### src/rtl/lsu_dmem_ctrl.sv
// Load/store initiator for a word-wide, byte-enabled data memory.
// Optional LSU_MISALIGN_SPLIT_EN: misaligned accesses run as two word cycles instead of erroring.
module lsu_dmem_ctrl #(
    parameter int unsigned MEM_BYTES = 128
) (
    input  logic        clk,
    input  logic        reset,
    input  logic        req_valid,
    output logic        req_ready,
    input  logic        req_load,
    input  logic [2:0]  req_funct3,
    input  logic [31:0] req_addr,
    input  logic [31:0] req_wdata,
    output logic        resp_valid,
    output logic [31:0] resp_rdata,
    output logic        resp_err,
    output logic [31:0] daddr,
    output logic [31:0] dwdata,
    output logic [3:0]  we,
    input  logic [31:0] drdata
);

    localparam logic [1:0] IDLE = 2'd0;
    localparam logic [1:0] ACC0 = 2'd1;
`ifdef LSU_MISALIGN_SPLIT_EN
    localparam logic [1:0] ACC1 = 2'd2;
`endif
    localparam logic [1:0] RESP = 2'd3;

    logic [1:0]  state_q, state_d;
    logic        load_q, load_d;
    logic        err_q, err_d;
    logic [2:0]  f3_q, f3_d;
    logic [1:0]  off_q, off_d;
    logic [3:0]  mask0_q, mask0_d;
    logic [31:0] word0_q, word0_d;
    logic [31:0] daddr_q, daddr_d;
    logic [31:0] dwdata_q, dwdata_d;
`ifdef LSU_MISALIGN_SPLIT_EN
    logic [3:0]  mask1_q, mask1_d;
    logic [31:0] word1_q, word1_d;
`endif

    logic [3:0]  bmask;
    logic [7:0]  mask_wide;
    logic        f3_ok;
    logic [1:0]  extra;
    logic [32:0] last_byte;
    logic        oob;
    logic        misalign;
    logic        req_err;
    logic [31:0] rep;
    logic [31:0] wrot;

    // Request decode: byte mask, range check and lane-aligned write data.
    always_comb begin
        case (req_funct3[1:0])
            2'b00:   bmask = 4'b0001;
            2'b01:   bmask = 4'b0011;
            default: bmask = 4'b1111;
        endcase
        mask_wide = {4'b0000, bmask} << req_addr[1:0];

        case (req_funct3)
            3'b000, 3'b001, 3'b010: f3_ok = 1'b1;
            3'b100, 3'b101:         f3_ok = req_load;
            default:                f3_ok = 1'b0;
        endcase

        case (req_funct3[1:0])
            2'b00:   extra = 2'd0;
            2'b01:   extra = 2'd1;
            default: extra = 2'd3;
        endcase
        last_byte = {1'b0, req_addr} + 33'(extra);
        oob       = last_byte >= 33'(MEM_BYTES);

`ifdef LSU_MISALIGN_SPLIT_EN
        misalign = 1'b0;
`else
        // Anything crossing a word, plus odd-offset halfwords inside a word.
        misalign = (|mask_wide[7:4]) || ((req_funct3[1:0] == 2'b01) && req_addr[0]);
`endif
        req_err = !f3_ok || misalign || oob;

        case (req_funct3[1:0])
            2'b00:   rep = {4{req_wdata[7:0]}};
            2'b01:   rep = {2{req_wdata[15:0]}};
            default: rep = req_wdata;
        endcase
        // Rotating the replicated data serves both cycles of a split access.
        case (req_addr[1:0])
            2'd0:    wrot = rep;
            2'd1:    wrot = {rep[23:0], rep[31:24]};
            2'd2:    wrot = {rep[15:0], rep[31:16]};
            default: wrot = {rep[7:0], rep[31:8]};
        endcase
    end

    always_comb begin
        state_d  = state_q;
        load_d   = load_q;
        err_d    = err_q;
        f3_d     = f3_q;
        off_d    = off_q;
        mask0_d  = mask0_q;
        word0_d  = word0_q;
        daddr_d  = daddr_q;
        dwdata_d = dwdata_q;
`ifdef LSU_MISALIGN_SPLIT_EN
        mask1_d  = mask1_q;
        word1_d  = word1_q;
`endif
        case (state_q)
            IDLE: begin
                if (req_valid) begin
                    load_d  = req_load;
                    f3_d    = req_funct3;
                    off_d   = req_addr[1:0];
                    mask0_d = mask_wide[3:0];
`ifdef LSU_MISALIGN_SPLIT_EN
                    mask1_d = mask_wide[7:4];
`endif
                    err_d   = req_err;
                    if (req_err) begin
                        state_d = RESP;
                    end else begin
                        state_d  = ACC0;
                        daddr_d  = {req_addr[31:2], 2'b00};
                        dwdata_d = wrot;
                    end
                end
            end
            ACC0: begin
                if (load_q) begin
                    word0_d = drdata;
                end
                state_d = RESP;
`ifdef LSU_MISALIGN_SPLIT_EN
                if (|mask1_q) begin
                    state_d = ACC1;
                    daddr_d = daddr_q + 32'd4;
                end
`endif
            end
`ifdef LSU_MISALIGN_SPLIT_EN
            ACC1: begin
                if (load_q) begin
                    word1_d = drdata;
                end
                state_d = RESP;
            end
`endif
            RESP:    state_d = IDLE;
            default: state_d = IDLE;
        endcase
    end

    always_ff @(posedge clk or posedge reset) begin
        if (reset) begin
            state_q  <= IDLE;
            load_q   <= 1'b0;
            err_q    <= 1'b0;
            f3_q     <= 3'b000;
            off_q    <= 2'd0;
            mask0_q  <= 4'b0000;
            word0_q  <= 32'd0;
            daddr_q  <= 32'd0;
            dwdata_q <= 32'd0;
`ifdef LSU_MISALIGN_SPLIT_EN
            mask1_q  <= 4'b0000;
            word1_q  <= 32'd0;
`endif
        end else begin
            state_q  <= state_d;
            load_q   <= load_d;
            err_q    <= err_d;
            f3_q     <= f3_d;
            off_q    <= off_d;
            mask0_q  <= mask0_d;
            word0_q  <= word0_d;
            daddr_q  <= daddr_d;
            dwdata_q <= dwdata_d;
`ifdef LSU_MISALIGN_SPLIT_EN
            mask1_q  <= mask1_d;
            word1_q  <= word1_d;
`endif
        end
    end

    logic [63:0] pair;
    logic [31:0] shifted;
    logic [31:0] ext;

    always_comb begin
`ifdef LSU_MISALIGN_SPLIT_EN
        pair = {word1_q, word0_q};
`else
        pair = {32'd0, word0_q};
`endif
        shifted = 32'(pair >> {off_q, 3'b000});
        case (f3_q)
            3'b000:  ext = {{24{shifted[7]}}, shifted[7:0]};
            3'b001:  ext = {{16{shifted[15]}}, shifted[15:0]};
            3'b100:  ext = {24'd0, shifted[7:0]};
            3'b101:  ext = {16'd0, shifted[15:0]};
            default: ext = shifted;
        endcase
    end

    // we is derived from state so an asynchronous reset drops it at once.
    always_comb begin
        we = 4'b0000;
        if (!load_q) begin
            case (state_q)
                ACC0:    we = mask0_q;
`ifdef LSU_MISALIGN_SPLIT_EN
                ACC1:    we = mask1_q;
`endif
                default: we = 4'b0000;
            endcase
        end
    end

    assign req_ready  = (state_q == IDLE);
    assign resp_valid = (state_q == RESP);
    assign resp_err   = resp_valid && err_q;
    assign resp_rdata = (resp_valid && load_q && !err_q) ? ext : 32'd0;
    assign daddr      = daddr_q;
    assign dwdata     = dwdata_q;

endmodule

### config.mk
export PLATFORM = asap7
export DESIGN_NAME = lsu_dmem_ctrl
export DESIGN_NICKNAME = d
export VERILOG_FILES = /design/src/rtl/lsu_dmem_ctrl.sv
export SDC_FILE = /design/constraint.sdc
export NUM_CORES = 1
export LEC_CHECK = 0
export BUFFER_PORTS_ARGS = -buffer_cell BUFx2_ASAP7_75t_R
export CAP_MARGIN = 40
export CORE_MARGIN = 1
export CORE_UTILIZATION = 48
export CORNER = TC
export CTS_CLUSTER_DIAMETER = 30
export DETAILED_ROUTE_END_ITERATION = 16
export GPL_ROUTABILITY_DRIVEN = 0
export PLACE_DENSITY = 0.74
export SYNTH_ARGS = -nofsm -noshare
export SYNTH_HDL_FRONTEND = slang
export SYNTH_SLANG_ARGS = --single-unit
### constraint.sdc
# times in ps, capacitances in fF
create_clock -name clk -period 412 [get_ports clk]
set_clock_uncertainty 20 [all_clocks]
set_input_delay 20.6 -clock clk [delete_from_list [all_inputs] [get_ports clk]]
set_output_delay 20.6 -clock clk [all_outputs]
set_load 0.5 [all_outputs]
; ---- Word level (Yosys, flattened, before mapping)
; Cells that the tools add are included.
[totals]
reg_bits = 107
inputBits = 103
output_inout_bits = 103
[classes]
addsub = 1
magnitude_cmp = 1
eq_ne = 13
shift = 2
n_mux = 12
n_bitwise = 1
n_reduce_logical = 20
[op_table]
columns = op, n
row1 = $pmux W32 S4, 1
row2 = $pmux W32 S3, 1
row3 = $pmux W32 S2, 1
row4 = $add A32 B2 Y33, 1
row5 = $ge A33 B8 Y1 const B, 1
row6 = $mux W32, 1
row7 = $shr A32 B5 Y32, 1
row8 = $eq A3 B3 Y1 const B, 4
row9 = $mux W4, 2
row10 = $pmux W2 S2, 2
row11 = $pmux W4 S2, 1
row12 = $shl A4 B2 Y8, 1
row13 = $eq A2 B1 Y1 const B, 3
row14 = $eq A3 B1 Y1 const B, 2
row15 = $logic_not A2 Y1, 3
row16 = $logic_not A3 Y1, 2
row17 = $eq A2 B2 Y1 const B, 2
row18 = $logic_and A1 B1 Y1, 4
row19 = $mux W2, 2
row20 = $reduce_and A2 Y1, 2
row21 = $reduce_or A4 Y1, 1
row22 = $eq A3 B2 Y1 const B, 1
row23 = $logic_or A1 B1 Y1, 3
row24 = $reduce_and A3 Y1, 1
row25 = 6 further kinds, 7

; ---- Depth between registers and ports, before layout
; Gate-level depths: netlist of run 1.
[depth]
depth_word = 10
ltp_mapped = 13
depth_no_buf = 8

; ---- Worst setup path after synthesis of run 1
; OpenSTA, ideal clock, no wires.
[synth_path]
path_kind = input to register
from = input port req_addr[0]
to = register dwdata_q[0], in the netlist dwdata[0]
arrival_time_ps = 353.9
required_ps = 368.5
path_slack_ps = 14.7
cell_stages = 12
path_buffers = 4
path_cell_list = BUFx6f -> AND3x4 -> OA211x2 -> BUFx6f -> AND5x1 -> XOR2x2 -> OR4x1 -> OR4x1 -> BUFx3 -> BUFx4f -> OA21x2 -> AOI21x1
[synth_between]
elab_chain_cells = 7
word_cells_on_any_way = 14
classes_between = add/sub: 1 / order compare: 1 / eq/ne: 2 / shift: 1 / mux: 1 / bitwise: 1 / reduce/logical: 7
[synth_rtl]
columns = element, line_no
row1 = start: declaration, 12  ; input logic [31:0] req_addr,
row2 = branches (longest 7 deep; another with $add A32 B2 Y33), --
row3 = end signal: assignment, 183  ; dwdata_q <= dwdata_d;
row4 = end: declaration, 38  ; logic [31:0] dwdata_q, dwdata_d;
; Several ways; the timed one is not identified.
; A chain may end at the register's enable or synchronous reset.

; ---- Final worst setup path of run 1
[layout_path]
from = register off_q[1]
to = output port resp_rdata[20]
[layout_between]
elab_chain_cells = 3
[layout_rtl]
columns = element, line_no
row1 = start: declaration, 34  ; logic [1:0] off_q, off_d;
row2 = start signal: assignment, 165  ; off_q <= 2'd0;
row3 = start signal: assignment, 179  ; off_q <= off_d;
row4 = $shr A32 B5 Y32, 201  ; shifted = 32'(pair >> {off_q, 3'b000});
row5 = $pmux W32 S4, 202  ; case (f3_q)
row6 = $mux W32, 228  ; assign resp_rdata = (resp_valid && load_q && !err_q) ? ext : 32'd0;
row7 = end: declaration, 15  ; output logic [31:0] resp_rdata,
; Every way passes these cells.

==> impl_results.md, run 1 <==
- Vias in the first global route: between 8000 and 9000
- Primary FF master, synth: DFFASRHQNx1
- Reg clk slew, reported paths: 30 ps
- Share of cells above drive strength 1: 49.3%
- Setup TNS: 0 ps
- Number of port buffers: 203
- Critical-path top delay cell: DFFASRHQNx1
- Crit-path max FO: 17
- Post-Syn Area: 107 um^2
- DRC viols: 0
- DR iter-0 viols: between 200 and 300
- Setup crit end kind: primary output
- Most common library cells after synthesis: 125 x OA21x2, 111 x INVx1, 107 x DFFASRHQNx1, 83 x NAND2x1, 75 x AO21x1
- Fin crit share: between 90 and 100%
- Total CTS buffers: 9
- Status: complete, no violations
- Yosys top cell area share: 37.9%
- Nets: 1408
- CP required: 371 ps
- Initial Utilization: 48.4%
- Core area: between 200 and 250 um^2
- # clock sinks: about 110
- Worst hold slack: 0.852 ps
- TritonCTS clock tree: done
- Worst slew pin tran: between 150 and 200 ps
- Total Wirelength: approximately 2600 um
- Cell depth of the worst min-delay path: 6
- Synth Warn #: 1
- Yosys cell types: 32
- Syn_area_per_cell: 0.125 um^2
- Area grow syn2layout: 32.6%
- Hold path startpoint: req_wdata[31]
- Global Route Usage Sum: 11.1%
- Cells after synthesis: 854
- Root buf cell: BUFx4
- Final setup viols: 0
- Crit path max-delay family: compound AO/OA/AOI/OAI gates
- Total gr overflow: 0
- Most frequent CP cell: AO21x1
- Largest net degree at the start of global routing: 51
- Pwr dens: 8420 nW/um^2
- Hold violation total from the final report: 0
- Min Tclk post-route: roughly 400 ps
- Layout fillers: 1231
- M3 wire len: ~1200 um
- First-pass GRT wire length: 4150 um
- Final core occ: 64.1%
- Crit path buf inv count: 2
- Achievable clock frequency: between 2 and 2.5 GHz
- Slew HR: 41.6%
- Vias: 9403
- Clk buf depth: 2
- Die W: 16.9 um
- CP startpoint: off_q[1]$_DFFE_PP0P_
- Maxcap violations: 0
- CP startpoint kind: flip-flop
- Die footprint: 287 um^2
- Yosys reg bits: 107
- CP Cell Sequence: BUFx3 > OA211x2 > AO21x1 > AO21x1 > AND3x4 > OA21x2 > BUFx2
- Setup CP Type: reg2out
- Die height: ~17 um
- Wire length on M2: 933 um
- Vias per cell: 6.63
- Pleak: 118 nW
- H-tree levels: 3
- Most common cell in the netlist: OA21x2
- Skew-Pair Late Insertion Delay: 66 ps
- Design area: 142 um^2
- DP Wirelength: 1900 um
- DR WL/cell: roughly 1.8 um
- Slowest cell delay on critical path: 83 ps
- Synth area leader: DFFASRHQNx1
- DRT antenna net count: 0
- Post-DP Area: 129 um^2
- Unrepaired setup endpoints after global routing: no
- VDD IR-drop max: about 4.3 mV
- Reg2reg path depth: 6
- ANT cells: 0
- Post-synth ARST share: 100%
- Top cells by area, synth: DFFASRHQNx1 38%, OA21x2 12%, NAND2x1 6.8%, AO21x1 6.1%, OA211x2 5.3%
- Critical R2R Launch: state_q[0]$_DFFE_PP0P_
- Ports: 206
- Worst hold path type: in2reg
- WP depth: 7
- Num rows: 55
- FF-to-FF setup slack: 98 ps
- Wire length on M4: 342 um
- 1st-pass router iterations: 4
- Critical path data arrival time: around 360 ps
- Final slew viol count: 0
- Sequential-to-total area share from yosys stat: between 30% and 40%
==> worst paths after layout <==
kind / end
min in group asynchronous: word0_q[15]$_DFFE_PP0P_
max in group asynchronous: word0_q[23]$_DFFE_PP0P_
hold / removal: dwdata[7]$_DFFE_PP0P_
setup / recovery: resp_rdata[20]
hold reg to reg: mask0_q[0]$_DFFE_PP0P_
setup reg to reg: dwdata[0]$_DFFE_PP0P_
==> metrics by stage <==
stage | setup slack [ps] | total power [W] | std cells
floorplan | 14.7 | 0.000864 | 961
global placement | 0.544 | 0.000930 | 1248
detailed placement | -4.00 | 0.000936 | 1249
CTS | 4.37 | 0.00119 | 1414
global route | 0.123 | 0.00124 | 1418
finish | 10.9 | 0.00119 | 1418
==> metal layers <==
layer	share of wire, %	global-route usage, %
M7	0	0
M5	3.7	3.09
M4	13	3.45
M6	0	0
M2	36	26.4
M3	47	21.5
==> power by group <==
group / switching, W / total (W) / internal, W
combinational: 0.000277 / 0.000606 / 0.000329
clock: 0.0000970 / 0.000168 / 0.0000714
sequential: 0.0000717 / 0.000420 / 0.000349
==> logic make-up after synthesis <==
logic type | count (synthesis) | synth area share (%)
AND/OR/NAND/NOR | 271 | 23.2
flip-flops | 107 | 37.9
AO/OA/AOI/OAI | 292 | 28.2
buffers and inverters | 173 | 9.28
XOR/XNOR | 9 | 1.35
other | 2 | 0.0817
==> layout by cell type, fill, tap and decap left out, types with 29 or more instances in the layout <==
| cell | instances |
|---|---|
| AND2x2 | 35 |
| AND3x1 | 34 |
| AO21x1 | 75 |
| BUFx2 | 357 |
| BUFx3 | 29 |
| DFFASRHQNx1 | 107 |
| INVx1 | 110 |
| NAND2x1 | 83 |
| NOR2x1 | 58 |
| OA211x2 | 49 |
| OA21x2 | 125 |
| TIEHIx1 | 107 |
==> flip-flops by register name, indices dropped and copies added, names as in the netlist <==
name and count:
state_q 2, dwdata 32, err_q 1, off_q 2, daddr 30, word0_q 32
load_q 1, mask0_q 4, f3_q 3
==> final cells by class <==
class                   count  area [um^2]  area share [%]
clock buffers              13         1.57            1.11
inverters                 111         4.88            3.44
clock inverters             1       0.0729          0.0514
flip-flops and latches    107         40.6            28.6
repair buffers            395         30.2            21.3
well taps                 110         3.21            2.26
multi-input cells         572         56.6            39.9
tie cells                 109         4.77            3.36
==> repair_timing <==
action | CTS | global route
hold endpoints to repair | 121 | 4
hold buffers | 149 | 4
gates resized for setup | 2 | 1
setup buffers | 2 | 0
endpoints found under the setup margin | 17 | 8
==> worst min-delay path, cell delays in order <==
cell     delay (ps)
BUFx2            16
NOR2x1            9
AO21x1           14
AO21x1           20
AO21x1           21
AOI21x1           9
No activity file was read; power rests on OpenSTA's default activity.
==> run 2, diff against run 1 <==
CELL_PAD_IN_SITES_DETAIL_PLACEMENT = 1   (was default)
CELL_PAD_IN_SITES_GLOBAL_PLACEMENT = 2   (was default)
CORE_UTILIZATION = 35   (was 48)
PLACE_DENSITY = default   (was 0.74)
PLACE_DENSITY_LB_ADDON = 0.1   (was default)
==> impl_results.md, run 2 (same netlist as run 1, synthesis figures left out) <==
- Vias: 9236
- Reg clk slew, reported paths: 32 ps
- Worst slew pin tran: roughly 170 ps
- Critical R2R Launch: state_q[1]$_DFFE_PP0P_
- Largest net degree at the start of global routing: 65
- Min Tclk post-route: roughly 400 ps
- Total CTS buffers: 9
- Fin crit share: 96.8%
- Hold path startpoint: req_wdata[28]
- Register Area: 40.6 um^2
- Skew-Pair Late Insertion Delay: about 67 ps
- Core area: 301 um^2
- Root buf cell: BUFx4
- Crit-path max FO: 17
- Final non-filler cell total: 1477
- DP Wirelength: 2150 um
- Total power: around 0.0012 W
- Setup crit end kind: primary output
- Global Route Usage Sum: 9.41%
- DR WL/cell: 1.98 um
- Area occupied by multi-input gates: 56.6 um^2
- Status: complete, no violations
- Total Wirelength: 2930 um
- Initial Utilization: 35.5%
- Total gr overflow: 0
- Setup CP Type: reg2out
- Placed cell count: 1275
- 1st-pass router iterations: 4
- Commonest non-fill, non-tap cells in the layout: 389 x BUFx2, 125 x OA21x2, 110 x INVx1, 107 x DFFASRHQNx1, 107 x TIEHIx1
- TritonCTS clock tree: done
- Critical path data arrival time: 358 ps
- Setup TNS: 0 ps
- Ports: 206
- RR Endpoint: word0_q[18]$_DFFE_PP0P_
- Vias per cell: between 6 and 7
- Reg2reg path depth: 6
- CP required: about 370 ps
- Clk buf depth: 2
- Nets: 1448
- ANT cells: 0
- Layout fillers: 2244
- Number of port buffers: 203
- Hold Path Sink: dwdata[4]$_DFFE_PP0P_
- Achievable clock frequency: ~2.5 GHz
- FF-to-FF setup slack: 80 ps
- DR iter-0 viols: 180
- Pwr dens: approximately 8300 nW/um^2
- Pleak: 123 nW
- H-tree levels: 3
- Worst hold path type: in2reg
- Cell depth of the worst min-delay path: 6
- CP startpoint kind: flip-flop
- VDD IR-drop max: 3.75 mV
- Vias in the first global route: slightly above 9000
- Die footprint: 380 um^2
- Maxcap violations: 0
- Commonest non-fill, non-tap cell in the layout: BUFx2
- Final slew viol count: 0
- Area grow syn2layout: 36.6%
- CP startpoint: off_q[0]$_DFFE_PP0P_
- Num rows: 64
- Hold violation total from the final report: 0
- Final setup viols: 0
- First-pass GRT wire length: 4630 um
- Slew HR: 46.5%
- # clock sinks: approximately 110
- DRC viols: 0
- Die height: 19.5 um
- Die W: 19.5 um
- DRT antenna net count: 0
- Share of cells above drive strength 1: 50.9%
run 2: routing by layer:
| layer | wire [um] | GRT usage [%] | up-vias |
|---|---|---|---|
| M6 | 0 | 0 | 0 |
| M2 | 1210 | 21.7 | 4968 |
| M5 | 95 | 2.42 | 0 |
| M4 | 239 | 3.20 | 109 |
| M1 | - | - | 3722 |
| M7 | 0 | 0 | - |
| M3 | 1380 | 18.7 | 437 |
run 2: how the worst max path moves through the flow:
stage               slack (ps)               endpoint  depth (start not counted)
finish                      13         resp_rdata[22]                          7
global placement           0.7  dwdata[2]$_DFFE_PP0P_                         12
global route              -0.6         resp_rdata[19]                          7
detailed placement          -3  dwdata[2]$_DFFE_PP0P_                         12
CTS                          1         resp_rdata[23]                          9
floorplan                   15  dwdata[0]$_DFFE_PP0P_                         12
run 2: worst max-delay path, cell delays in order (launching register included):
cell and delay [ps]:
DFFASRHQNx1 75, BUFx6f 30, OA211x2 39, AO21x1 29
AO21x1 25, AND3x4 39, OA21x2 29, BUFx2 18
run 2: what timing repair did:
action,in CTS,in global routing
endpoints found under the setup margin,17,17
setup buffers,2,0
endpoints found under the hold margin,157,2
resized for setup,2,4
hold buffers,183,2
cloned,0,0
run 2: cell type report:
type / instances / area share (%)
sequential: 107 / 27.7
clock inverter: 3 / 0.359
clock buffer: 12 / 0.937
tie: 109 / 3.26
inverter: 111 / 3.34
tap: 128 / 2.55
multi-input combinational: 572 / 38.7
timing repair buffer: 435 / 23.1
run 2: power by group:
group / total [W] / internal [W] / switching, W
sequential: 0.000420 / 0.000348 / 0.0000714
clock: 0.000173 / 0.0000660 / 0.000107
combinational: 0.000617 / 0.000337 / 0.000280
total: 0.00121 / 0.000751 / 0.000459
run 2: metrics by stage:
| step | hold WS, ps | utilization, % | setup slack (ps) | area, um^2 |
|---|---|---|---|---|
| 2_1_floorplan | 11.3 | - | 14.7 | 112 |
| 3_3_place_gp | 27.9 | 43.0 | 0.715 | 130 |
| 3_5_place_dp | 18.6 | 43.3 | -3.25 | 130 |
| 4_1_cts | 0.0280 | 48.4 | 1.20 | 146 |
| 5_1_grt | 1.11 | 48.5 | -0.567 | 146 |
| 6_report | 2.88 | 48.5 | 13.3 | 146 |
==> run 3, diff against run 2 <==
CORE_UTILIZATION = 37   (was 35)
clock period = 510 ps   (was 412 ps; I/O delays follow)
==> impl_results.md, run 3 (same netlist as run 1, synthesis figures left out) <==
- Die footprint: 361 um^2
- Global Route Usage Sum: 9.57%
- Setup bufs post-CTS: 0
- Slowest cell delay on critical path: 76 ps
- Largest net degree at the start of global routing: 51
- Die height: around 19 um
- DRT antenna net count: 0
- Most frequent CP cell: OA21x2
- Skew-Pair Late Insertion Delay: 68 ps
- H-tree levels: 3
- Setup CP Type: reg2out
- Root buf cell: BUFx4
- Vias: ~9000
- Hold violation total from the final report: 0
- DP Wirelength: roughly 2100 um
- Critical R2R Launch: state_q[1]$_DFFE_PP0P_
- Unrepaired setup endpoints after global routing: no
- Hold-fix buffers, CTS: between 150 and 200
- VDD IR-drop max: 3.03 mV
- Ports: just over 200
- Fin crit share: 91.7%
- Die W: 19.0 um
- Setup crit end kind: primary output
- Reg clk slew, reported paths: 34 ps
- Post-CTS sizing: 0
- Share of cells above drive strength 1: about half
- # clock sinks: between 100 and 150
- DRC viols: 0
- Hold path startpoint: req_wdata[31]
- Layout fillers: around 2200
- DR WL/cell: between 2 and 2.5 um
- Slew HR: 28.7%
- Nets: roughly 1400
- Critical-path top delay cell: DFFASRHQNx1
- Number of port buffers: 203
- Crit-path max FO: 17
- First-pass GRT wire length: 4460 um
- TritonCTS clock tree: done
- Total power: 0.000966 W
- Setup TNS: 0 ps
- CP required: 465 ps
- Vias in the first global route: roughly 8700
- Total Wirelength: 2880 um
- Total CTS buffers: 9
- Final core occ: 49.8%
- Area occupied by multi-input gates: roughly 56 um^2
- Critical path data arrival time: 422 ps
- Crit path max-delay family: simple AND/OR/NAND/NOR gates
- Commonest non-fill, non-tap cells in the layout: 359 x BUFx2, 125 x OA21x2, 110 x INVx1, 107 x DFFASRHQNx1, 107 x TIEHIx1
- Clk buf depth: 2
- Post-DP Area: 128 um^2
- Worst hold path type: in2reg
- CP startpoint kind: flip-flop
- Vias per cell: around 6.5
- 1st-pass router iterations: 3
- Commonest non-fill, non-tap cell in the layout: BUFx2
- Maxcap violations: 0
- Final setup viols: 0
- Achievable clock frequency: roughly 2.1 GHz
- Worst hold slack: 2.61 ps
- Pleak: 116 nW
- Wire length on M4: 238 um
- Final slew viol count: 0
- Worst slew pin tran: 228 ps
- DR iter-0 viols: 204
- CP Cell Sequence: INVx1 > NAND2x1 > BUFx3 > OA21x2 > NOR2x1 > AO21x1 > AND3x1 > OA21x2 > BUFx2
- CP startpoint: off_q[0]$_DFFE_PP0P_
- Min Tclk post-route: 468 ps
- Design area: around 140 um^2
- FF-to-FF setup slack: 116 ps
- ANT cells: 0
- Wire length on M2: approximately 1200 um
- Total gr overflow: 0
- Area grow syn2layout: 32.1%
- Core area: roughly 280 um^2
- Status: complete, no violations
- Register Area: 40.6 um^2
- Pwr dens: 6830 nW/um^2
- Crit path buf inv count: 3
- Initial Utilization: 37.7%
- Num rows: 62
- M3 wire len: 1290 um
-- run 3: cell count changes in the layout (fill, tap and decap cells not counted), sizes merged --
| cell | change |
|---|---|
| BUF | -59 |
| INV | +2 |
| CKINVDC | +1 |
-- run 3: layout make-up --
type / count / area share, %
Clock buffer: 10 / 0.773
Clock inverter: 6 / 0.732
Inverter: 111 / 3.45
Multi-Input combinational cell: 572 / 39.9
Sequential cell: 107 / 28.7
Tap cell: 124 / 2.56
Tie cell: 109 / 3.37
Timing Repair Buffer: 378 / 20.5
-- run 3: worst min-delay path, cell delays in order --
cell and delay [ps]:
BUFx2 16, NOR2x1 8, AO21x1 13, AO21x1 19, AO21x1 21, AOI21x1 9
-- run 3: metrics by stage --
step	setup WS (ps)	cells
floorplan	108	961
global placement	37.5	1242
detailed placement	31.7	1245
CTS	36.4	1415
global route	20.6	1417
finish	42.2	1417
-- run 3: metal layers --
layer	global-route usage (%)	up-vias	share of wire [%]
M4	2.77	112	8.3
M1	-	3609	-
M6	0	0	0
M2	23.3	5067	43
M3	18.1	469	45
M5	2.83	0	3.5
M7	0	-	0
-- run 3: where the power goes --
part,switching [W],internal [W],total (W),leakage (nW)
clock network,0.0000938,0.0000470,0.000141,2.15
logic,0.000223,0.000263,0.000485,94.4
registers,0.0000588,0.000281,0.000340,19.3
total,0.000375,0.000591,0.000966,116
-- run 3: worst paths after layout --
| kind | end | depth (start not counted) |
|---|---|---|
| min in group asynchronous | dwdata[4]$_DFFE_PP0P_ | 6 |
| worst max register to register | dwdata[23]$_DFFE_PP0P_ | 6 |
| worst max-delay path | resp_rdata[31] | 9 |
| max in group asynchronous | word0_q[20]$_DFFE_PP0P_ | 6 |
| worst min register to register | mask0_q[0]$_DFFE_PP0P_ | 1 |
| worst min-delay path | dwdata[7]$_DFFE_PP0P_ | 6 |
